Note: the PDK is modified. The flow below ran on IHP SG13G2 with a modified .lib file, in which the cells' delays, pin capacitances and power were randomly rescaled. The results are therefore not those of the original IHP SG13G2. The other PDK files (.lef, .gds, wire RC) are unchanged.

[config.mk]
export PLATFORM = ihp-sg13g2
export DESIGN_NAME = pwm_ramp_ctrl_flat
export DESIGN_NICKNAME = d
export VERILOG_FILES = /design/src/rtl/pwm_ramp_ctrl_pkg.sv /design/src/rtl/pwm_ramp_ctrl_if.sv /design/src/rtl/pwm_ramp_ctrl_period_timer.sv /design/src/rtl/pwm_ramp_ctrl.sv /design/src/flat_wrapper.sv
export SDC_FILE = /design/constraint.sdc
export NUM_CORES = 1
export LEC_CHECK = 0
export BUFFER_PORTS_ARGS = -buffer_cell sg13g2_buf_2
export CAP_MARGIN = 20
export CORE_MARGIN = 25
export CORE_UTILIZATION = 40
export CTS_CLUSTER_DIAMETER = 120
export CTS_CLUSTER_SIZE = 8
export DETAILED_ROUTE_END_ITERATION = 16
export LIB_FILES = /design/modified/sg13g2_stdcell_typ_1p20V_25C.lib
export PLACE_DENSITY = 0.6
export SYNTH_ARGS = -nofsm -noshare
export SYNTH_HDL_FRONTEND = slang
export SYNTH_HIERARCHICAL = 1
export SYNTH_SLANG_ARGS = --single-unit
[constraint.sdc]
create_clock -name clk -period 3.8 [get_ports clk]
set_clock_uncertainty 0.15 [all_clocks]
set_input_delay 0.57 -clock clk [delete_from_list [all_inputs] [get_ports clk]]
set_output_delay 0.57 -clock clk [all_outputs]
set_load 0.02 [all_outputs]
[src/rtl/pwm_ramp_ctrl_pkg.sv]
// pwm_pkg: shared types and helpers for the PWM soft-start ramp controller.
//   ramp_state_e : controller states. STOP is encoded only when the
//                  PWM_SOFT_STOP_EN macro is defined.
//   *_DEF        : default parameter values for WIDTH / STEP_W / DIV_W.
//   sat_step()   : one clamped duty step toward a target.
package pwm_pkg;

  localparam int WIDTH_DEF  = 8;
  localparam int STEP_W_DEF = 4;
  localparam int DIV_W_DEF  = 8;

  // Working width for sat_step. It is wider than any supported duty width,
  // so cur+step can never wrap.
  localparam int SAT_W = 32;

`ifdef PWM_SOFT_STOP_EN
  typedef enum logic [1:0] {
    IDLE = 2'd0,
    RAMP = 2'd1,
    HOLD = 2'd2,
    STOP = 2'd3
  } ramp_state_e;
`else
  typedef enum logic [1:0] {
    IDLE = 2'd0,
    RAMP = 2'd1,
    HOLD = 2'd2
  } ramp_state_e;
`endif

  // Move cur toward tgt by at most step. The result never passes tgt.
  function automatic logic [SAT_W-1:0] sat_step(input logic [SAT_W-1:0] cur,
                                                input logic [SAT_W-1:0] tgt,
                                                input logic [SAT_W-1:0] step);
    logic [SAT_W-1:0] nxt;
    if (tgt > cur) begin
      nxt = cur + step;
      if (nxt > tgt) nxt = tgt;
    end else begin
      nxt = ((cur - tgt) > step) ? (cur - step) : tgt;
    end
    return nxt;
  endfunction

endpackage

[src/rtl/pwm_ramp_ctrl_if.sv]
// pwm_ramp_ctrl_if: configuration channel into the ramp controller.
//   cfg_valid  : master offers a config
//   cfg_ready  : controller can accept (high in IDLE and HOLD)
//   cfg_target : target duty
//   cfg_step   : duty increment per step (0 behaves as 1)
//   cfg_div    : one step every cfg_div+1 PWM periods
// A transfer happens on any rising clk edge where cfg_valid && cfg_ready.
// The master holds the fields stable while cfg_valid is high. cfg_ready does
// not depend on cfg_valid.
interface pwm_ramp_ctrl_if #(
  parameter int WIDTH  = 8,
  parameter int STEP_W = 4,
  parameter int DIV_W  = 8
);
  logic              cfg_valid;
  logic              cfg_ready;
  logic [WIDTH-1:0]  cfg_target;
  logic [STEP_W-1:0] cfg_step;
  logic [DIV_W-1:0]  cfg_div;

  modport master (output cfg_valid, output cfg_target, output cfg_step,
                  output cfg_div, input cfg_ready);
  modport slave  (input cfg_valid, input cfg_target, input cfg_step,
                  input cfg_div, output cfg_ready);
endinterface

[src/rtl/pwm_ramp_ctrl_period_timer.sv]
// pwm_period_timer: mirrors the PWM period counter and divides periods into
// duty-step ticks.
//   clk, rst_n : clock, asynchronous active-low reset
//   enable     : PWM enable. The counter is held at 0 while it is low.
//   active     : divider counts only while this is high (RAMP/STOP)
//   dclr       : clears the divider (controller is changing state)
//   div        : one tick every div+1 periods
//   period_end : last cycle of the current PWM period
//   step_tick  : period_end on which the controller should step duty
module pwm_period_timer #(
  parameter int WIDTH = 8,
  parameter int DIV_W = 8
) (
  input  logic             clk,
  input  logic             rst_n,
  input  logic             enable,
  input  logic             active,
  input  logic             dclr,
  input  logic [DIV_W-1:0] div,
  output logic             period_end,
  output logic             step_tick
);

  logic [WIDTH-1:0] pcnt;
  logic [DIV_W-1:0] dcnt;

  // Held at 0 while enable is low. The first enabled cycle therefore sees
  // pcnt==0, in step with the PWM's own counter.
  always_ff @(posedge clk or negedge rst_n) begin
    if (!rst_n)       pcnt <= '0;
    else if (!enable) pcnt <= '0;
    else              pcnt <= pcnt + 1'b1;
  end

  assign period_end = enable && (pcnt == '1);
  assign step_tick  = active && period_end && (dcnt == div);

  always_ff @(posedge clk or negedge rst_n) begin
    if (!rst_n)                   dcnt <= '0;
    else if (dclr || !enable)     dcnt <= '0;
    else if (active && period_end) begin
      if (dcnt == div) dcnt <= '0;
      else             dcnt <= dcnt + 1'b1;
    end
  end

endmodule

[src/rtl/pwm_ramp_ctrl.sv]
// pwm_ramp_ctrl: soft-start ramp controller in front of a PWM instance.
// Defining PWM_SOFT_STOP_EN enables the STOP state, which ramps the duty
// down to 0 when run falls. Without the macro, run falling stops the PWM
// at once.
//   clk, rst_n : clock, asynchronous active-low reset
//   run        : level request, high = PWM active
//   cfg        : config channel (see pwm_ramp_ctrl_if)
//   pwm_enable : to PWM enable
//   pwm_duty   : to PWM duty (registered)
//   period_end : pulse on the last cycle of each PWM period
//   busy       : high in RAMP/STOP
//   at_target  : high in HOLD
//   state      : current FSM state (debug)
module pwm_ramp_ctrl
  import pwm_pkg::*;
#(
  parameter int WIDTH  = WIDTH_DEF,
  parameter int STEP_W = STEP_W_DEF,
  parameter int DIV_W  = DIV_W_DEF
) (
  input  logic              clk,
  input  logic              rst_n,
  input  logic              run,
  pwm_ramp_ctrl_if.slave    cfg,
  output logic              pwm_enable,
  output logic [WIDTH-1:0]  pwm_duty,
  output logic              period_end,
  output logic              busy,
  output logic              at_target,
  output ramp_state_e       state
);

  ramp_state_e       state_q, state_d;
  logic [WIDTH-1:0]  duty_q, duty_d;
  logic [WIDTH-1:0]  target_q;
  logic [STEP_W-1:0] step_q;
  logic [DIV_W-1:0]  div_q;

  logic              cfg_fire;
  logic              step_tick;
  logic              active;
  logic [STEP_W-1:0] step_eff;
  logic [WIDTH-1:0]  eff_target;
  logic [WIDTH-1:0]  up_next;

  assign cfg.cfg_ready = (state_q == IDLE) || (state_q == HOLD);
  assign cfg_fire      = cfg.cfg_valid && cfg.cfg_ready;

  assign pwm_enable = (state_q != IDLE);
  assign pwm_duty   = duty_q;
  assign at_target  = (state_q == HOLD);
  assign state      = state_q;

`ifdef PWM_SOFT_STOP_EN
  logic [WIDTH-1:0] down_next;
  assign active    = (state_q == RAMP) || (state_q == STOP);
  assign down_next = WIDTH'(sat_step(SAT_W'(duty_q), '0, SAT_W'(step_eff)));
`else
  assign active    = (state_q == RAMP);
`endif
  assign busy = active;

  assign step_eff = (step_q == '0) ? STEP_W'(1) : step_q;
  assign up_next  = WIDTH'(sat_step(SAT_W'(duty_q), SAT_W'(target_q),
                                    SAT_W'(step_eff)));

  // A run request in IDLE that arrives with a config uses the incoming target.
  assign eff_target = cfg_fire ? cfg.cfg_target : target_q;

  pwm_period_timer #(.WIDTH(WIDTH), .DIV_W(DIV_W)) u_timer (
    .clk        (clk),
    .rst_n      (rst_n),
    .enable     (pwm_enable),
    .active     (active),
    .dclr       (state_d != state_q),
    .div        (div_q),
    .period_end (period_end),
    .step_tick  (step_tick)
  );

  always_comb begin
    state_d = state_q;
    duty_d  = duty_q;
    case (state_q)
      IDLE: begin
        duty_d = '0;
        if (run) state_d = (eff_target == '0) ? HOLD : RAMP;
      end
      RAMP: begin
        if (!run) begin
`ifdef PWM_SOFT_STOP_EN
          state_d = STOP;
`else
          state_d = IDLE;
          duty_d  = '0;
`endif
        end else if (step_tick) begin
          duty_d = up_next;
          // The final step and the move to HOLD happen on the same edge.
          if (up_next == target_q) state_d = HOLD;
        end
      end
      HOLD: begin
        if (!run) begin
`ifdef PWM_SOFT_STOP_EN
          state_d = STOP;
`else
          state_d = IDLE;
          duty_d  = '0;
`endif
        end else if (cfg_fire && (cfg.cfg_target != duty_q)) begin
          state_d = RAMP;
        end
      end
`ifdef PWM_SOFT_STOP_EN
      STOP: begin
        if (run)                             state_d = RAMP;
        else if (period_end && duty_q == '0) state_d = IDLE;
        else if (step_tick)                  duty_d  = down_next;
      end
`endif
      default: begin
        state_d = IDLE;
        duty_d  = '0;
      end
    endcase
  end

  always_ff @(posedge clk or negedge rst_n) begin
    if (!rst_n) begin
      state_q <= IDLE;
      duty_q  <= '0;
    end else begin
      state_q <= state_d;
      duty_q  <= duty_d;
    end
  end

  // The config is latched even when a stop wins on the same edge.
  always_ff @(posedge clk or negedge rst_n) begin
    if (!rst_n) begin
      target_q <= '0;
      step_q   <= '0;
      div_q    <= '0;
    end else if (cfg_fire) begin
      target_q <= cfg.cfg_target;
      step_q   <= cfg.cfg_step;
      div_q    <= cfg.cfg_div;
    end
  end

endmodule
[src/flat_wrapper.sv]
// flat-port wrapper written by rule: the top's interface ports become plain ports
module pwm_ramp_ctrl_flat import pwm_pkg::*;
#(
  parameter int WIDTH  = WIDTH_DEF,
  parameter int STEP_W = STEP_W_DEF,
  parameter int DIV_W  = DIV_W_DEF
)
  (clk, rst_n, run, pwm_enable, pwm_duty, period_end, busy, at_target, state, cfg_cfg_valid, cfg_cfg_target, cfg_cfg_step, cfg_cfg_div, cfg_cfg_ready);
  pwm_ramp_ctrl_if #(.WIDTH(WIDTH), .STEP_W(STEP_W), .DIV_W(DIV_W)) cfg_i ();
  input  logic clk;
  input  logic rst_n;
  input  logic run;
  output logic pwm_enable;
  output logic [WIDTH-1:0] pwm_duty;
  output logic period_end;
  output logic busy;
  output logic at_target;
  output ramp_state_e state;
  input wire logic [$bits(cfg_i.cfg_valid)-1:0] cfg_cfg_valid;
  input wire logic [$bits(cfg_i.cfg_target)-1:0] cfg_cfg_target;
  input wire logic [$bits(cfg_i.cfg_step)-1:0] cfg_cfg_step;
  input wire logic [$bits(cfg_i.cfg_div)-1:0] cfg_cfg_div;
  output wire logic [$bits(cfg_i.cfg_ready)-1:0] cfg_cfg_ready;
  assign cfg_i.cfg_valid = cfg_cfg_valid;
  assign cfg_i.cfg_target = cfg_cfg_target;
  assign cfg_i.cfg_step = cfg_cfg_step;
  assign cfg_i.cfg_div = cfg_cfg_div;
  assign cfg_cfg_ready = cfg_i.cfg_ready;
  pwm_ramp_ctrl #(.WIDTH(WIDTH), .STEP_W(STEP_W), .DIV_W(DIV_W)) u_core (.clk(clk), .rst_n(rst_n), .run(run), .cfg(cfg_i), .pwm_enable(pwm_enable), .pwm_duty(pwm_duty), .period_end(period_end), .busy(busy), .at_target(at_target), .state(state));
endmodule
[ihp-sg13g2_excerpts/config.mk]
# Excerpt of ihp-sg13g2/config.mk
# The design's config.mk overrides what is set with ?=.
export DONT_USE_CELLS += \
sg13g2_lgcp_1 \
sg13g2_sighold \
sg13g2_slgcp_1 \
sg13g2_dfrbp_2
export IO_PLACER_V ?= Metal2
export IO_PLACER_H ?= Metal3
export CORE_MARGIN ?= 17.5
export PLACE_DENSITY ?= 0.65
export MIN_ROUTING_LAYER    ?= Metal2
export MAX_ROUTING_LAYER    ?= Metal5
[ihp-sg13g2_excerpts/tech.lef]
# Excerpt of ihp-sg13g2/lef/sg13g2_tech.lef
LAYER Metal1
  TYPE ROUTING ;
  DIRECTION HORIZONTAL ;
  PITCH 0.42 ;
  WIDTH 0.16 ;
END Metal1
LAYER Metal2
  TYPE ROUTING ;
  DIRECTION VERTICAL ;
  PITCH 0.48 ;
  WIDTH 0.20 ;
END Metal2
LAYER Metal3
  TYPE ROUTING ;
  DIRECTION HORIZONTAL ;
  PITCH 0.42 ;
  WIDTH 0.20 ;
END Metal3
LAYER Metal4
  TYPE ROUTING ;
  DIRECTION VERTICAL ;
  PITCH 0.48 ;
  WIDTH 0.20 ;
END Metal4
LAYER Metal5
  TYPE ROUTING ;
  DIRECTION HORIZONTAL ;
  PITCH 0.42 ;
  WIDTH 0.20 ;
END Metal5
# Excerpt of ihp-sg13g2/lef/sg13g2_stdcell.lef
SITE CoreSite
  CLASS CORE ;
  SIZE 0.48 BY 3.78 ;
END CoreSite
[ihp-sg13g2_excerpts/setRC.tcl]
# Excerpt of ihp-sg13g2/setRC.tcl
# Resistance in kohm and capacitance in pF, per um of wire. Final timing uses extracted values instead.
set_layer_rc -layer Metal2 -resistance 2.53519E-03 -capacitance 1.69121E-04
set_layer_rc -layer Metal3 -resistance 1.54329E-03 -capacitance 1.82832E-04
set_layer_rc -layer Metal4 -resistance 6.31424E-04 -capacitance 1.66454E-04
set_layer_rc -layer Metal5 -resistance 6.84051E-04 -capacitance 8.57431E-05
set_wire_rc -signal -resistance 2.07259E-03 -capacitance 1.73072E-04
set_wire_rc -clock -resistance 2.48603E-03 -capacitance 1.44812E-04
[ihp-sg13g2_excerpts/modified/cells.lib]
/* modified .lib: these are not the original PDK's values */
/* Excerpt of the modified library that the flow read. Cells: for some kinds of gate, the type with
   the most total area after synthesis of the first run. It also covers part of the worst setup path
   after synthesis of the first run. Some of that path's arcs have their delay table, with only the
   index points near the path's slews and loads. Of an arc's conditions, only those that set its
   delay on the path are kept. Further tables are examples, with their first few index points only.
   Other cells, attributes and tables are omitted. */
/* /design/modified/sg13g2_stdcell_typ_1p20V_25C.lib (modified) */
library (sg13g2_stdcell_typ_1p20V_25C) {
  delay_model : table_lookup;
  capacitive_load_unit (1,pf);
  leakage_power_unit : "1pW";
  time_unit : "1ns";
  voltage_unit : "1V";
  nom_voltage : 1.2;
  power_lut_template (POWER_7x7ds1) {
    variable_1 : input_transition_time;
    variable_2 : total_output_net_capacitance;
  }
  lu_table_template (TIMING_DELAY_7x7ds1) {
    variable_1 : input_net_transition;
    variable_2 : total_output_net_capacitance;
  }
  power_lut_template (passive_POWER_7x1ds1) {
    variable_1 : input_transition_time;
  }
  cell (sg13g2_a21oi_1) {
    area : 9.072;
    cell_leakage_power : 177.439;
    pin (Y) {
      direction : "output";
      function : "!((A1*A2)+B1)";
    }
    pin (A1) {
      direction : "input";
      capacitance : 0.00241114;
    }
    pin (A2) {
      direction : "input";
      capacitance : 0.00243959;
    }
    pin (B1) {
      direction : "input";
      capacitance : 0.00230263;
    }
  }
  cell (sg13g2_a221oi_1) {
    area : 14.5152;
    pin (Y) {
      direction : "output";
      function : "!((A1*A2)+(B1*B2)+C1)";
      timing () {
        related_pin : "C1";
        timing_sense : negative_unate;
        timing_type : combinational;
        when : "(!A1 * !A2 * B1 * !B2)";
        cell_rise (TIMING_DELAY_7x7ds1) {
          index_1 ("0.0186, 0.0966");
          index_2 ("0.001, 0.0234, 0.039");
          values ( \
            "0.058402, 0.21877, 0.328029", \
            "0.0856641, 0.249773, 0.35951" \
          );
        }
      }
    }
    pin (A1) {
      direction : "input";
      capacitance : 0.00237324;
    }
    pin (A2) {
      direction : "input";
      capacitance : 0.00240198;
    }
    pin (B1) {
      direction : "input";
      capacitance : 0.00233962;
    }
    pin (B2) {
      direction : "input";
      capacitance : 0.00241647;
    }
    pin (C1) {
      direction : "input";
      capacitance : 0.00228472;
    }
  }
  cell (sg13g2_and3_1) {
    area : 12.7008;
    cell_leakage_power : 243.459;
    pin (X) {
      direction : "output";
      function : "(A*B*C)";
    }
    pin (A) {
      direction : "input";
      capacitance : 0.00218072;
    }
    pin (B) {
      direction : "input";
      capacitance : 0.00216239;
    }
    pin (C) {
      direction : "input";
      capacitance : 0.00216933;
    }
  }
  cell (sg13g2_and4_1) {
    area : 14.5152;
    pin (X) {
      direction : "output";
      function : "(A*B*C*D)";
      timing () {
        related_pin : "D";
        timing_sense : positive_unate;
        timing_type : combinational;
        cell_rise (TIMING_DELAY_7x7ds1) {
          index_1 ("0.0186, 0.0966, 0.174");
          index_2 ("0.001, 0.0234");
          values ( \
            "0.166206, 0.264793", \
            "0.199467, 0.298509", \
            "0.223895, 0.324182" \
          );
        }
      }
    }
    pin (A) {
      direction : "input";
      capacitance : 0.002038;
    }
    pin (B) {
      direction : "input";
      capacitance : 0.00214638;
    }
    pin (C) {
      direction : "input";
      capacitance : 0.00214242;
    }
    pin (D) {
      direction : "input";
      capacitance : 0.00214927;
    }
  }
  cell (sg13g2_buf_1) {
    area : 7.2576;
    cell_leakage_power : 114.73;
    pin (X) {
      direction : "output";
      function : "A";
      timing () {
        related_pin : "A";
        timing_sense : positive_unate;
        timing_type : combinational;
        cell_fall (TIMING_DELAY_7x7ds1) {
          index_1 ("0.0186, 0.0966");
          index_2 ("0.001, 0.0234, 0.039");
          values ( \
            "0.0642919, 0.131627, 0.174184", \
            "0.104287, 0.173406, 0.216044" \
          );
        }
      }
    }
    pin (A) {
      direction : "input";
      capacitance : 0.00208232;
    }
  }
  cell (sg13g2_dfrbpq_1) {
    area : 48.9888;
    cell_leakage_power : 581.988;
    pin (Q) {
      direction : "output";
      function : "IQ";
      timing () {
        related_pin : "CLK";
        timing_sense : non_unate;
        timing_type : rising_edge;
        cell_rise (TIMING_DELAY_7x7ds1) {
          index_1 ("0.0186, 0.0966, 0.174");
          index_2 ("0.0234, 0.039");
          values ( \
            "0.376645, 0.450282", \
            "0.441493, 0.515328", \
            "0.484925, 0.558741" \
          );
        }
      }
    }
    pin (CLK) {
      direction : "input";
      capacitance : 0.00235423;
      internal_power () {
        rise_power (passive_POWER_7x1ds1) {
          index_1 ("0.0186, 0.0966");
          values ( \
            "0.00596527, 0.00575667" \
          );
        }
      }
    }
    pin (D) {
      direction : "input";
      capacitance : 0.00120668;
    }
    pin (RESET_B) {
      direction : "input";
      capacitance : 0.00432366;
    }
    ff (IQ,IQN) {
      clear : "RESET_B'";
      clocked_on : "CLK";
      next_state : "D";
    }
  }
  cell (sg13g2_inv_1) {
    area : 5.4432;
    cell_leakage_power : 78.754;
    pin (Y) {
      direction : "output";
      function : "!(A)";
      timing () {
        related_pin : "A";
        timing_sense : negative_unate;
        timing_type : combinational;
        cell_fall (TIMING_DELAY_7x7ds1) {
          index_1 ("0.0966, 0.174, 0.3294");
          index_2 ("0.001, 0.0234, 0.039");
          values ( \
            "0.0519863, 0.154384, 0.203681", \
            "0.0660329, 0.198982, 0.256985", \
            "0.0837982, 0.26572, 0.340545" \
          );
        }
      }
    }
    pin (A) {
      direction : "input";
      capacitance : 0.00240866;
    }
  }
  cell (sg13g2_mux2_1) {
    area : 18.144;
    cell_leakage_power : 266.046;
    pin (X) {
      direction : "output";
      function : "(!S*A0)+(S*A1)";
      timing () {
        related_pin : "A0";
        timing_sense : positive_unate;
        timing_type : combinational;
        cell_rise (TIMING_DELAY_7x7ds1) {
          index_1 ("0.0186, 0.0966");
          index_2 ("0.001, 0.0234, 0.039");
          values ( \
            "0.0948702, 0.179673, 0.232977", \
            "0.137516, 0.222718, 0.276138" \
          );
        }
      }
    }
    pin (A0) {
      direction : "input";
      capacitance : 0.00214102;
    }
    pin (A1) {
      direction : "input";
      capacitance : 0.00222115;
    }
    pin (S) {
      direction : "input";
      capacitance : 0.00388874;
    }
  }
  cell (sg13g2_nand2_1) {
    area : 7.2576;
    cell_leakage_power : 118.619;
    pin (Y) {
      direction : "output";
      function : "!(A*B)";
      timing () {
        related_pin : "B";
        timing_sense : negative_unate;
        timing_type : combinational;
        cell_rise (TIMING_DELAY_7x7ds1) {
          index_1 ("0.0966, 0.174");
          index_2 ("0.001, 0.0234");
          values ( \
            "0.052759, 0.134808", \
            "0.0665973, 0.169781" \
          );
        }
      }
      internal_power () {
        related_pin : "B";
        rise_power (POWER_7x7ds1) {
          index_1 ("0.0186, 0.0966, 0.174");
          index_2 ("0.001, 0.0234, 0.039");
          values ( \
            "0.00101662, 0.00109351, 0.00108065", \
            "0.000937114, 0.00102257, 0.00102527", \
            "0.000997746, 0.000990427, 0.00100977" \
          );
        }
      }
    }
    pin (A) {
      direction : "input";
      capacitance : 0.00245304;
    }
    pin (B) {
      direction : "input";
      capacitance : 0.0025314;
    }
  }
  cell (sg13g2_nor2_1) {
    area : 7.2576;
    cell_leakage_power : 104.484;
    pin (Y) {
      direction : "output";
      function : "!(A+B)";
    }
    pin (A) {
      direction : "input";
      capacitance : 0.00273661;
    }
    pin (B) {
      direction : "input";
      capacitance : 0.00262715;
    }
  }
  cell (sg13g2_nor2b_1) {
    area : 9.072;
    pin (Y) {
      direction : "output";
      function : "!(A+!B_N)";
      timing () {
        related_pin : "A";
        timing_sense : negative_unate;
        timing_type : combinational;
        cell_fall (TIMING_DELAY_7x7ds1) {
          index_1 ("0.0186, 0.0966, 0.174");
          index_2 ("0.001, 0.0234");
          values ( \
            "0.037389, 0.126048", \
            "0.0736654, 0.204837", \
            "0.093163, 0.263597" \
          );
        }
      }
    }
    pin (A) {
      direction : "input";
      capacitance : 0.00263113;
    }
    pin (B_N) {
      direction : "input";
      capacitance : 0.00203934;
    }
  }
  cell (sg13g2_o21ai_1) {
    area : 9.072;
    cell_leakage_power : 134.238;
    pin (Y) {
      direction : "output";
      function : "!((A1+A2)*B1)";
      timing () {
        related_pin : "A1";
        timing_sense : negative_unate;
        timing_type : combinational;
        cell_rise (TIMING_DELAY_7x7ds1) {
          index_1 ("0.0186, 0.0966");
          index_2 ("0.001, 0.0234");
          values ( \
            "0.0835519, 0.279534", \
            "0.119185, 0.32004" \
          );
        }
      }
      internal_power () {
        related_pin : "B1";
        rise_power (POWER_7x7ds1) {
          index_1 ("0.0186, 0.0966, 0.174");
          index_2 ("0.001, 0.0234");
          values ( \
            "0.00131187, 0.00170969", \
            "0.00119306, 0.00152686", \
            "0.00130792, 0.0014148" \
          );
        }
      }
    }
    pin (A1) {
      direction : "input";
      capacitance : 0.00384357;
    }
    pin (A2) {
      direction : "input";
      capacitance : 0.00380828;
    }
    pin (B1) {
      direction : "input";
      capacitance : 0.00365898;
    }
  }
  cell (sg13g2_or2_1) {
    area : 9.072;
    cell_leakage_power : 207.96;
    pin (X) {
      direction : "output";
      function : "(A+B)";
      timing () {
        related_pin : "A";
        timing_sense : positive_unate;
        timing_type : combinational;
        cell_rise (TIMING_DELAY_7x7ds1) {
          index_1 ("0.0186, 0.0966");
          index_2 ("0.001, 0.0234");
          values ( \
            "0.072713, 0.15782", \
            "0.120654, 0.206436" \
          );
        }
      }
    }
    pin (A) {
      direction : "input";
      capacitance : 0.00190094;
    }
    pin (B) {
      direction : "input";
      capacitance : 0.00176878;
    }
  }
  cell (sg13g2_xnor2_1) {
    area : 14.5152;
    cell_leakage_power : 294.098;
    pin (Y) {
      direction : "output";
      function : "!(A^B)";
      timing () {
        related_pin : "A";
        timing_sense : non_unate;
        timing_type : combinational;
        cell_rise (TIMING_DELAY_7x7ds1) {
          index_1 ("0.0186, 0.0966, 0.174");
          index_2 ("0.001, 0.0234");
          values ( \
            "0.0957371, 0.32809", \
            "0.144211, 0.384706", \
            "0.174323, 0.433606" \
          );
        }
      }
    }
    pin (A) {
      direction : "input";
      capacitance : 0.0059591;
    }
    pin (B) {
      direction : "input";
      capacitance : 0.00539361;
    }
  }
}
(results with the modified .lib)
Use of the excerpt's cells after synthesis of the first run --
Instances and area:
- dfrbpq_1 | number 46, area of all instances 2253.5 um2
- o21ai_1 | number 63, area of all instances 571.5 um2
- nand2_1 | number 67, area of all instances 486.3 um2
- xnor2_1 | number 25, area of all instances 362.9 um2
- nor2_1 | number 49, area of all instances 355.6 um2
- a21oi_1 | number 29, area of all instances 263.1 um2
- mux2_1 | number 13, area of all instances 235.9 um2
- a221oi_1 | number 14, area of all instances 203.2 um2
- buf_1 | number 22, area of all instances 159.7 um2
- inv_1 | number 24, area of all instances 130.6 um2
- nor2b_1 | number 12, area of all instances 108.9 um2
- and3_1 | number 8, area of all instances 101.6 um2
- or2_1 | number 11, area of all instances 99.8 um2
- and4_1 | number 4, area of all instances 58.1 um2
- other types (22) | number 183, area of all instances 2104.3 um2
- total | number 570, area of all instances 7494.9 um2

Worst setup path after synthesis of the first run, arc by arc --
Ideal clock, no wire load.
Launch: path type flip-flop to flip-flop, launch clock arrival 0.0000 ns
Arc by arc:
- dfrbpq_1 | pins CLK to Q, edge in and out rise to rise, slew at the input 0.0000 ns, fanout 3, load 0.0249 pF, cell delay 0.3683 ns, arrival at the output 0.3683 ns
- buf_2 | pins A to X, edge in and out rise to rise, slew at the input 0.1855 ns, fanout 10, load 0.0352 pF, cell delay 0.2133 ns, arrival at the output 0.5816 ns
- inv_1 | pins A to Y, edge in and out rise to fall, slew at the input 0.1035 ns, fanout 1, load 0.0024 pF, cell delay 0.0596 ns, arrival at the output 0.6412 ns
- a221oi_1 | pins A2 to Y, edge in and out fall to rise, slew at the input 0.0393 ns, fanout 1, load 0.0036 pF, cell delay 0.1434 ns, arrival at the output 0.7847 ns
- buf_4 | pins A to X, edge in and out rise to rise, slew at the input 0.1113 ns, fanout 6, load 0.0186 pF, cell delay 0.1620 ns, arrival at the output 0.9467 ns
- o21ai_1 | pins A1 to Y, edge in and out rise to fall, slew at the input 0.0482 ns, fanout 3, load 0.0094 pF, cell delay 0.1169 ns, arrival at the output 1.0636 ns
- a21o_1 | pins A2 to X, edge in and out fall to fall, slew at the input 0.1031 ns, fanout 1, load 0.0078 pF, cell delay 0.1472 ns, arrival at the output 1.2107 ns
- buf_8 | pins A to X, edge in and out fall to fall, slew at the input 0.0403 ns, fanout 5, load 0.0122 pF, cell delay 0.0943 ns, arrival at the output 1.3050 ns
- a221oi_1 | pins A2 to Y, edge in and out fall to rise, slew at the input 0.0256 ns, fanout 2, load 0.0047 pF, cell delay 0.1480 ns, arrival at the output 1.4531 ns
- nor3_1 | pins B to Y, edge in and out rise to fall, slew at the input 0.1243 ns, fanout 1, load 0.0024 pF, cell delay 0.1126 ns, arrival at the output 1.5657 ns
- a221oi_1 | pins A1 to Y, edge in and out fall to rise, slew at the input 0.0926 ns, fanout 1, load 0.0036 pF, cell delay 0.1505 ns, arrival at the output 1.7162 ns
- buf_4 | pins A to X, edge in and out rise to rise, slew at the input 0.1115 ns, fanout 5, load 0.0147 pF, cell delay 0.1582 ns, arrival at the output 1.8744 ns
- nor2_1 | pins B to Y, edge in and out rise to fall, slew at the input 0.0440 ns, fanout 1, load 0.0033 pF, cell delay 0.0597 ns, arrival at the output 1.9341 ns
- buf_4 | pins A to X, edge in and out fall to fall, slew at the input 0.0505 ns, fanout 10, load 0.0244 pF, cell delay 0.1147 ns, arrival at the output 2.0488 ns
- a221oi_1 | pins A1 to Y, edge in and out fall to rise, slew at the input 0.0419 ns, fanout 1, load 0.0022 pF, cell delay 0.1210 ns, arrival at the output 2.1698 ns
- and4_1 | pins D to X, edge in and out rise to rise, slew at the input 0.0954 ns, fanout 1, load 0.0021 pF, cell delay 0.2039 ns, arrival at the output 2.3736 ns
- buf_1 | pins A to X, edge in and out rise to rise, slew at the input 0.0428 ns, fanout 4, load 0.0119 pF, cell delay 0.1123 ns, arrival at the output 2.4859 ns
- nor2_1 | pins B to Y, edge in and out rise to fall, slew at the input 0.0715 ns, fanout 1, load 0.0022 pF, cell delay 0.0686 ns, arrival at the output 2.5544 ns
- a221oi_1 | pins C1 to Y, edge in and out fall to rise, slew at the input 0.0580 ns, fanout 2, load 0.0046 pF, cell delay 0.0982 ns, arrival at the output 2.6527 ns
- nor2b_1 | pins A to Y, edge in and out rise to fall, slew at the input 0.1314 ns, fanout 1, load 0.0021 pF, cell delay 0.0894 ns, arrival at the output 2.7421 ns
- buf_1 | pins A to X, edge in and out fall to fall, slew at the input 0.0596 ns, fanout 10, load 0.0243 pF, cell delay 0.1560 ns, arrival at the output 2.8981 ns
- nand2_1 | pins B to Y, edge in and out fall to rise, slew at the input 0.1009 ns, fanout 2, load 0.0046 pF, cell delay 0.0670 ns, arrival at the output 2.9651 ns
- nor2b_1 | pins A to Y, edge in and out rise to fall, slew at the input 0.0487 ns, fanout 1, load 0.0037 pF, cell delay 0.0642 ns, arrival at the output 3.0294 ns
- o21ai_1 | pins A1 to Y, edge in and out fall to rise, slew at the input 0.0487 ns, fanout 1, load 0.0025 pF, cell delay 0.1104 ns, arrival at the output 3.1398 ns
- nand2_1 | pins A to Y, edge in and out rise to fall, slew at the input 0.0889 ns, fanout 1, load 0.0012 pF, cell delay 0.0523 ns, arrival at the output 3.1921 ns
End of the path: arrival 3.1921 ns, data required time 3.4411 ns, setup slack 0.2491 ns

(results with the modified .lib)
==> summary.txt, run 1 <==
Pwr
  – VDD IR-drop max: 2.63 mV
  – Power Density: 193 nW/µm²
  – Leakage: 0.948 µW

Routing
  – 1st-iter DRT viols: 260
  – Vias: 4342
  – Antenna-violating nets left: 0
  – Drt via density: 6.51
  – Total Wirelength: 17500 µm
  – Routed len/inst: 26.3 µm
  – First-pass DRT Iterations: 4
  – Drt drc: 0

Die
  – IO Pins: 39
  – Die W: 187 µm
  – Core ar.: 18000 µm²
  – Starting Density: 41.6%
  – Core Rows: 35
  – N_taps: 0
  – Die area: 34900 µm²
  – Die height: 187 µm

GRT
  – Global-route wire length before repair: 26900 µm
  – Antenna violations before repair: 0
  – Tot GR Track Use: 6.65%
  – Largest net degree at the start of global routing: 9
  – Total grt overflow: 0
  – Vias in the first global route: 4270

Clock network
  – Clock transition at the registers of the reported paths: 60 ps
  – Max clock buf depth: 2
  – Clk Latency, worst-skew pair: 290 ps
  – TritonCTS Buffers: 9
  – Clock sinks: 46
  – Root Driver: buf_4
  – CTS tree: done
  – H-tree levels: 3

Critical path
  – Worst path bufs/invs: 3
  – Worst Setup End Kind: register
  – CP dominant cell by count: o21ai_1
  – Crit path DAT: 3610 ps
  – CP Cell Sequence: nor2b_2, a221oi_1, o21ai_1, buf_2, buf_1, or3_1, nand3_1, o21ai_1, o21ai_1, buf_1, a21oi_1, nor2b_1, nor4_2, nand4_1, a221oi_1, nand2b_2, nor4_2, o21ai_1, nand2_1
  – CP Launch Type: register
  – Crit-path max FO: 8
  – Max incr delay on CP: 350 ps
  – R2R setup slack: 130 ps
  – CP max stage cell: dfrbpq_1
  – Crit path max-delay family: simple AND/OR/NAND/NOR gates
  – Req. time, crit path: 3740 ps
  – Critical path class: reg2reg

Synth
  – Post-synthesis sequential area ratio: 30.1%
  – Most common cell in the netlist: nand2_1
  – FF+latch count, synth: 46
  – Syn Std Cell Area: 7500 µm²
  – Top post-synthesis cells by count: nand2_1, o21ai_1, nor2_1
  – Synth top area cells: dfrbpq_1, o21ai_1, nand2_1
  – Mapped Cells: 570
  – Post-synth top flop: dfrbpq_1
  – Distinct cells, synth: 36
  – Syn_area_per_cell: 13.1 µm²
  – Yosys top cell area share: 30.1%
  – Synth area leader: dfrbpq_1
  – Synth Net Count: 594
  – Ys Warns: 5

Run
  – Total of max-cap violations: 0

Timing
  – Rel. slew slack: 75.3%
  – Final Cycle Share: 96.6%
  – Final-report max-slew violation count: 0
  – Post-layout min period: 3670 ps
  – Max-fanout violation count: 0
  – Final Hold Vio Count: 0
  – Setup-failing EPs final: 0
  – Setup ws final: 127 ps
  – Worst hold slack: 332 ps
  – Max Fclk: 272 MHz
  – RSZ-0062 raised after global routing: true
  – Worst slew pin tran: 620 ps

Place
  – Hpwl dp: 14100 µm
  – Place WS: -14.7 ps
  – IO Port Bufs: 38
  – Placer Congestion: 0.510

Finish
  – Final net count: 691
  – N_diodes: 0
  – Share of layout cells above drive strength 1: 15.0%
  – Area growth syn-to-layout: 11.3%
  – Post-layout util: 46.3%
  – Filler cells: 1146

Worst hold path
  – Min-delay worst type: in2reg

Run status
  – Status: finished clean
-- stage by stage --
stage | instances | total power (µW) | TNS [ps] | cell area [µm²]
5_1_grt | 667 | 1760 | -831 | 8340
6_report | 667 | 1610 | 0 | 8340
3_3_place_gp | 633 | 1370 | -0.432 | 7890
3_5_place_dp | 633 | 1380 | -14.7 | 7890
4_1_cts | 646 | 1560 | 0 | 8050
2_1_floorplan | 570 | 1110 | 0 | 7500
-- worst paths after layout --
check,from,end,depth (start not counted)
worst max-delay path,u_core/target_q[1],u_core/u_timer/dcnt[6],19
worst min-delay path,cfg_cfg_step[3],u_core/step_q[3],3
worst max register to register,u_core/target_q[1],u_core/u_timer/dcnt[6],19
worst min register to register,u_core/div_q[2],u_core/div_q[2],1
max in group asynchronous,rst_n,u_core/target_q[6],4
min in group asynchronous,rst_n,u_core/div_q[4],1
-- placed cells by master (no fill, tap or decap), types with 15 or more instances in the layout --
cell,synthesis,final
buf_1,22,82
nand2_1,67,67
o21ai_1,63,63
buf_2,13,50
nor2_1,49,47
dfrbpq_1,46,40
a21oi_1,29,27
inv_1,24,26
nand3_1,26,26
xnor2_1,25,25
nand4_1,18,18
xor2_1,15,15
-- per-layer routing --
layer   up-vias  routed length [µm]  track usage (%)
Metal1     2218                   -                -
Metal4        4                 648                0
Metal5        -                  24                0
Metal3      150                8300             11.7
Metal2     1970                8540             15.3
-- worst register-to-register path: cells and delay by family, from the launching register on --
kind	cells	stage delay (ps)
AOI/OAI and AO/OA	7	1170
buffers and inverters	3	390
DFF	1	350
and+or+nand+nor	9	1420
-- logic make-up after synthesis --
group | Yosys count | share of synthesized area (%)
DFF | 46 | 30.1
buffers and inverters | 71 | 8.13
and+or+nand+nor | 270 | 33.2
xor gates and xnor gates | 40 | 7.75
AOI/OAI and AO/OA | 130 | 17.7
muxes | 13 | 3.15
-- repair_timing --
item	CTS	global route
setup buffers	2	21
setup endpoints to repair	7	13
gates cloned	0	0
hold buffers	0	0
gates resized for setup	1	28
pin swaps	1	22
-- registers in the layout, indices dropped and copies added (netlist names) --
| signal | cells |
|---|---|
| u_core/step_q | 4 |
| u_core/u_timer/pcnt | 8 |
| u_core/target_q | 8 |
| u_core/state | 2 |
| u_core/u_timer/dcnt | 8 |
| u_core/pwm_duty | 8 |
| u_core/div_q | 8 |
-- layout make-up --
cell class | count | area, µm² | area share, %
clock buffers | 9 | 131 | 1.57
clock inverters | 2 | 10.9 | 0.130
inverters | 24 | 131 | 1.57
multi-input cells | 453 | 4740 | 56.9
flip-flops and latches | 46 | 2260 | 27.1
repair buffers | 133 | 1060 | 12.7
-- power breakdown --
| group | switching, µW | internal [µW] |
|---|---|---|
| sequential | 82.0 | 445 |
| clock | 102 | 73.0 |
| combinational | 606 | 301 |
| total | 791 | 819 |
Power figures use the tool's default switching activity.
==> inputs of run 2 (changes only) <==
--- a/config.mk
+++ b/config.mk
@@ -14,6 +14,7 @@
 export DETAILED_ROUTE_END_ITERATION = 16
 export LIB_FILES = /design/modified/sg13g2_stdcell_typ_1p20V_25C.lib
 export PLACE_DENSITY = 0.6
+export RECOVER_POWER = 100
 export SYNTH_ARGS = -nofsm -noshare
 export SYNTH_HDL_FRONTEND = slang
 export SYNTH_HIERARCHICAL = 1
(results with the modified .lib)
==> run 2 against run 1 <==
Worst setup slack about the same. Largest cell class unchanged. Register-to-register slack hardly changed. Cell area about the same. Sequential cell count did not move.
==> summary.txt, run 2 (synthesis results as in run 1) <==
Critical path
  – CP dominant cell by count: o21ai_1
  – CP max stage cell: dfrbpq_1
  – CP Cell Sequence: nor2b_2, a221oi_1, o21ai_1, buf_2, buf_1, or3_1, nand3_1, o21ai_1, o21ai_1, buf_1, a21oi_1, nor2b_1, nor4_2, nand4_1, a221oi_1, nand2b_2, nor4_2, o21ai_1, nand2_1
  – Worst path bufs/invs: 3
  – Req. time, crit path: 3740 ps
  – Crit path max-delay family: simple AND/OR/NAND/NOR gates
  – Max incr delay on CP: 350 ps
  – Crit-path max FO: 8
  – Worst Setup End Kind: register
  – Critical path class: reg2reg
  – Reg2reg start: u_core/target_q[1]
  – Crit path DAT: 3610 ps
  – Worst setup startpoint: u_core/target_q[1]
  – CP Launch Type: register

Die
  – Die W: 187 µm
  – IO Pins: 39
  – Core Rows: 35
  – Core ar.: 18000 µm²
  – Die area: 34900 µm²
  – N_taps: 0
  – Die height: 187 µm
  – Starting Density: 41.6%

Timing
  – Setup TNS: 0 ps
  – Max Fclk: 272 MHz
  – Final-report max-slew violation count: 0
  – Post-layout min period: 3670 ps
  – Worst hold slack: 332 ps
  – Max-fanout violation count: 0
  – Final Cycle Share: 96.7%
  – Final Hold Vio Count: 0
  – Worst slew pin tran: 620 ps
  – RSZ-0062 raised after global routing: true
  – Rel. slew slack: 75.3%
  – Setup-failing EPs final: 0

Run
  – Total of max-cap violations: 0

Clock network
  – CTS tree: done
  – Max clock buf depth: 2
  – TritonCTS Buffers: 9
  – Cts hold-fix bufs: 0
  – Clock sinks: 46
  – Clk Latency, worst-skew pair: 290 ps
  – H-tree levels: 3
  – Root Driver: buf_4
  – Clock transition at the registers of the reported paths: 60 ps

Pwr
  – Seq pwr share: 32.7%
  – Internal: 819 µW
  – Comb pwr share: 56.3%
  – Switching Share: 49.1%
  – Power Density: 193 nW/µm²
  – Clk pwr share: 10.9%
  – VDD IR-drop max: 2.63 mV
  – Psw: 790 µW
  – Leakage: 0.949 µW

Routing
  – Drt drc: 0
  – First-pass DRT Iterations: 4
  – Total Wirelength: 17500 µm
  – Vias: 4342
  – Routed len/inst: 26.3 µm
  – 1st-iter DRT viols: 263
  – Drt via density: 6.51
  – Antenna-violating nets left: 0

Place
  – IO Port Bufs: 38
  – Placer Congestion: 0.510
  – Hpwl dp: 14100 µm
  – Placed instance area: 7890 µm²

Finish
  – N_diodes: 0
  – Post-route cell area: 8340 µm²
  – Area growth syn-to-layout: 11.3%
  – Post-layout util: 46.2%
  – Most common cell after layout, fill and taps aside: buf_1
  – Final net count: 691
  – Most frequent cells in the layout: buf_1, nand2_1, o21ai_1, buf_2, nor2_1
  – Filler cells: 1147
  – Share of layout cells above drive strength 1: 14.5%

GRT
  – Total grt overflow: 0
  – Largest net degree at the start of global routing: 9
  – Tot GR Track Use: 6.65%
  – Global-route wire length before repair: 26900 µm
  – Antenna violations before repair: 0
  – Vias in the first global route: 4270

Run status
  – Status: finished clean

Worst hold path
  – Hold_sp: cfg_cfg_step[3]
  – Min-delay worst type: in2reg
## run 2: cell types whose count changed in the layout (fill, tap and decap cells not counted)
| cell | delta |
|---|---|
| buf_1 | +3 |
| buf_2 | -3 |
## run 2: worst reg2reg max path: cells and delay by family, from the launching register on
| family | cells | stage delay [ps] |
|---|---|---|
| AO/OA/AOI/OAI | 7 | 1170 |
| buffers and inverters | 3 | 390 |
| flip-flops | 1 | 350 |
| AND/OR/NAND/NOR | 9 | 1420 |
## run 2: power by group through the flow
stage          Clock, µW  Combinational [µW]  Sequential (µW)
2_1_floorplan          0                 618              489
3_3_place_gp           0                 840              530
3_5_place_dp           0                 844              531
4_1_cts              184                 852              525
5_1_grt              202                1020              543
6_report             176                 907              527
## run 2: routing by layer
metal   track usage [%]  up-vias  wire length [µm]
Metal4                0        4               670
Metal2             15.3     1972              8500
Metal5                0        -                24
Metal3             11.7      147              8310
Metal1                -     2219                 -
## run 2: per-stage QoR
step	setup WS, ps	instances	power, µW
after floorplan	249	570	1110
after global placement	-0.432	633	1370
after detailed placement	-14.7	633	1380
after CTS	5.62	646	1560
after global routing	-149	667	1760
final	127	667	1610
## run 2: layout make-up
class / count / area [µm²] / share of cell area, %
clock buffers: 9 / 131 / 1.57
clock inverters: 2 / 10.9 / 0.131
inverters: 24 / 131 / 1.57
multi-input cells: 453 / 4740 / 56.9
flip-flops and latches: 46 / 2260 / 27.2
repair buffers: 133 / 1060 / 12.7
## run 2: repair_timing
action                     in CTS  in global routing
gates resized for setup         1                 28
pin swaps                       1                 22
setup endpoints to repair       7                 13
setup buffers                   2                 21
## run 2: worst paths after layout
check	endpoint	depth (start not counted)	slack (ps)
worst max-delay path	u_core/u_timer/dcnt[6]	19	130
worst min-delay path	u_core/step_q[3]	3	330
worst max register to register	u_core/u_timer/dcnt[6]	19	130
worst min register to register	u_core/div_q[2]	1	370
max in group asynchronous	u_core/target_q[6]	4	2100
min in group asynchronous	u_core/div_q[2]	1	520
==> inputs of run 3 (changes only) <==
--- a/config.mk
+++ b/config.mk
@@ -9,6 +9,7 @@
 export CAP_MARGIN = 20
 export CORE_MARGIN = 25
 export CORE_UTILIZATION = 40
+export CTS_BUF_LIST = sg13g2_buf_16
 export CTS_CLUSTER_DIAMETER = 120
 export CTS_CLUSTER_SIZE = 8
 export DETAILED_ROUTE_END_ITERATION = 16
(results with the modified .lib)
==> run 3 against run 2 <==
Critical path type unchanged. Highest routed layer unchanged. Clock-buffer cell count did not move. Hold slack better by 30 ps. Sequential share of layout area decreased by 0.85 points. First-iteration DRC count rose by 25%. Global-route usage increased by 0.066 points. Final cell count is 0.15% higher. Register-to-register slack about the same. Die area stayed put. Maximum frequency grew 0.24%. Routed wire length up 0.23%.
==> summary.txt, run 3 (synthesis results as in run 1) <==
GRT
  – Vias in the first global route: 4263
  – Largest net degree at the start of global routing: 9
  – Tot GR Track Use: 6.72%
  – Global-route wire length before repair: 27000 µm
  – Antenna violations before repair: 0
  – Total grt overflow: 0

Finish
  – Most common cell after layout, fill and taps aside: buf_1
  – Post-layout util: 47.8%
  – Area growth syn-to-layout: 15.1%
  – Share of layout cells above drive strength 1: 14.4%
  – Most frequent cells in the layout: buf_1, nand2_1, o21ai_1, nor2_1, buf_2
  – N_diodes: 0
  – Seq. cell area: 2270 µm²
  – Final net count: 692
  – Post-route cell area: 8620 µm²
  – Area of the multi-input gates: 4740 µm²
  – Filler cells: 1107

Pwr
  – Switching Share: 44.4%
  – Internal: 1040 µW
  – Tot Pwr: 1870 µW
  – Power Density: 217 nW/µm²
  – Seq pwr share: 28.4%
  – Clk pwr share: 22.7%
  – Leakage: 0.937 µW
  – Comb pwr share: 48.9%
  – VDD IR-drop max: 2.35 mV
  – Psw: 831 µW

Critical path
  – CP dominant cell by count: a221oi_1
  – Worst R2R End: u_core/u_timer/dcnt[6]
  – Worst Setup End Kind: register
  – Worst path bufs/invs: 3
  – Max incr delay on CP: 350 ps
  – Crit-path max FO: 8
  – CP Cell Sequence: buf_2, and2_1, nand3_1, and3_1, a21oi_1, xnor2_1, a21oi_1, a221oi_1, buf_1, nor2_1, buf_1, a221oi_1, and4_1, nor2_1, a221oi_1, nand2b_2, nor4_2, o21ai_1, nand2_1
  – Crit path DAT: 3510 ps
  – Req. time, crit path: 3650 ps
  – R2R setup slack: 140 ps
  – Reg2reg start: u_core/pwm_duty[1]
  – Critical path class: reg2reg
  – CP Launch Type: register
  – Crit path max-delay family: simple AND/OR/NAND/NOR gates
  – Reg2Reg Depth: 19
  – CP max stage cell: dfrbpq_2

Run status
  – Status: finished clean

Worst hold path
  – Hold_sp: u_core/div_q[5]
  – Hold Path End: u_core/div_q[5]
  – Hold Crit Depth: 1
  – Min-delay worst type: reg2reg

Timing
  – Max Fclk: 273 MHz
  – Worst hold slack: 362 ps
  – Setup-failing EPs final: 0
  – Final Hold Vio Count: 0
  – Post-layout min period: 3660 ps
  – Worst slew pin tran: 669 ps
  – RSZ-0062 raised after global routing: true
  – Rel. slew slack: 73.3%
  – Max-fanout violation count: 0
  – Final Cycle Share: 96.4%
  – Final-report max-slew violation count: 0

Die
  – N_taps: 0
  – Die area: 34900 µm²
  – Core ar.: 18000 µm²
  – Starting Density: 41.6%
  – Die height: 187 µm
  – IO Pins: 39
  – Core Rows: 35
  – Die W: 187 µm

Run
  – Total of max-cap violations: 0

Clock network
  – Clk Latency, worst-skew pair: 200 ps
  – Clock sinks: 46
  – Cts hold-fix bufs: 0
  – Root Driver: buf_16
  – CTS tree: done
  – H-tree levels: 3
  – Max clock buf depth: 2
  – TritonCTS Buffers: 9
  – Clock transition at the registers of the reported paths: 30 ps

Place
  – Hpwl dp: 14100 µm
  – IO Port Bufs: 38
  – Placed instance area: 7890 µm²
  – Placer Congestion: 0.510

Routing
  – Total Wirelength: 17600 µm
  – 1st-iter DRT viols: 329
  – Routed len/inst: 26.3 µm
  – First-pass DRT Iterations: 4
  – Drt drc: 0
  – Vias: 4376
  – Drt via density: 6.55
  – Antenna-violating nets left: 0
## run 3: cell count changes in the layout (fill, tap and decap cells not counted), sizes merged
cell | before | now
buf | 142 | 143
## run 3: timing repair
item	in CTS	in global routing
pin swaps	1	21
setup buffers	2	22
setup endpoints to repair	7	13
resized for setup	0	33
## run 3: routing by layer
layer	part of all wire, %	routed length (µm)	GRT usage (%)	up-vias
Metal1	-	-	-	2226
Metal2	49	8570	15.8	2011
Metal3	47	8260	11.5	134
Metal4	4.0	696	0	5
Metal5	0.14	24	0	-
## run 3: cell type report
cell class,count,share of cell area (%)
Inverter,24,1.54
Clock inverter,2,0.126
Timing Repair Buffer,134,12.4
Multi-Input combinational cell,453,54.9
Sequential cell,46,26.3
Clock buffer,9,4.73
## run 3: through the flow
stage          std cells  setup TNS [ps]  worst slack, ps
2_1_floorplan        570               0              249
3_3_place_gp         633          -0.432           -0.432
3_5_place_dp         633           -14.7            -14.7
4_1_cts              646               0             16.5
5_1_grt              668            -619             -123
6_report             668               0              136
## run 3: worst max-delay path by stage
stage                  startpoint                      to  cells after the start
4_1_cts          u_core/step_q[3]  u_core/u_timer/dcnt[5]                     17
5_1_grt        u_core/target_q[0]  u_core/u_timer/dcnt[6]                     18
3_3_place_gp     u_core/step_q[3]  u_core/u_timer/dcnt[5]                     17
3_5_place_dp   u_core/target_q[1]  u_core/u_timer/dcnt[5]                     16
6_report       u_core/pwm_duty[1]  u_core/u_timer/dcnt[6]                     19
2_1_floorplan  u_core/pwm_duty[2]  u_core/u_timer/dcnt[6]                     24
## run 3: worst register-to-register path: cells and delay by family (launching register included)
| family | cells | stage delay, ps |
|---|---|---|
| and+or+nand+nor | 9 | 1340 |
| xor gates and xnor gates | 1 | 250 |
| AOI/OAI and AO/OA | 6 | 880 |
| DFF | 1 | 350 |
| buffers and inverters | 3 | 500 |
## run 3: power by group through the flow
stage	logic (µW)	clock network, µW	registers (µW)
finish	914	425	531
detailed placement	844	0	531
global placement	840	0	530
global route	1020	452	547
floorplan	618	0	489
CTS	854	433	529
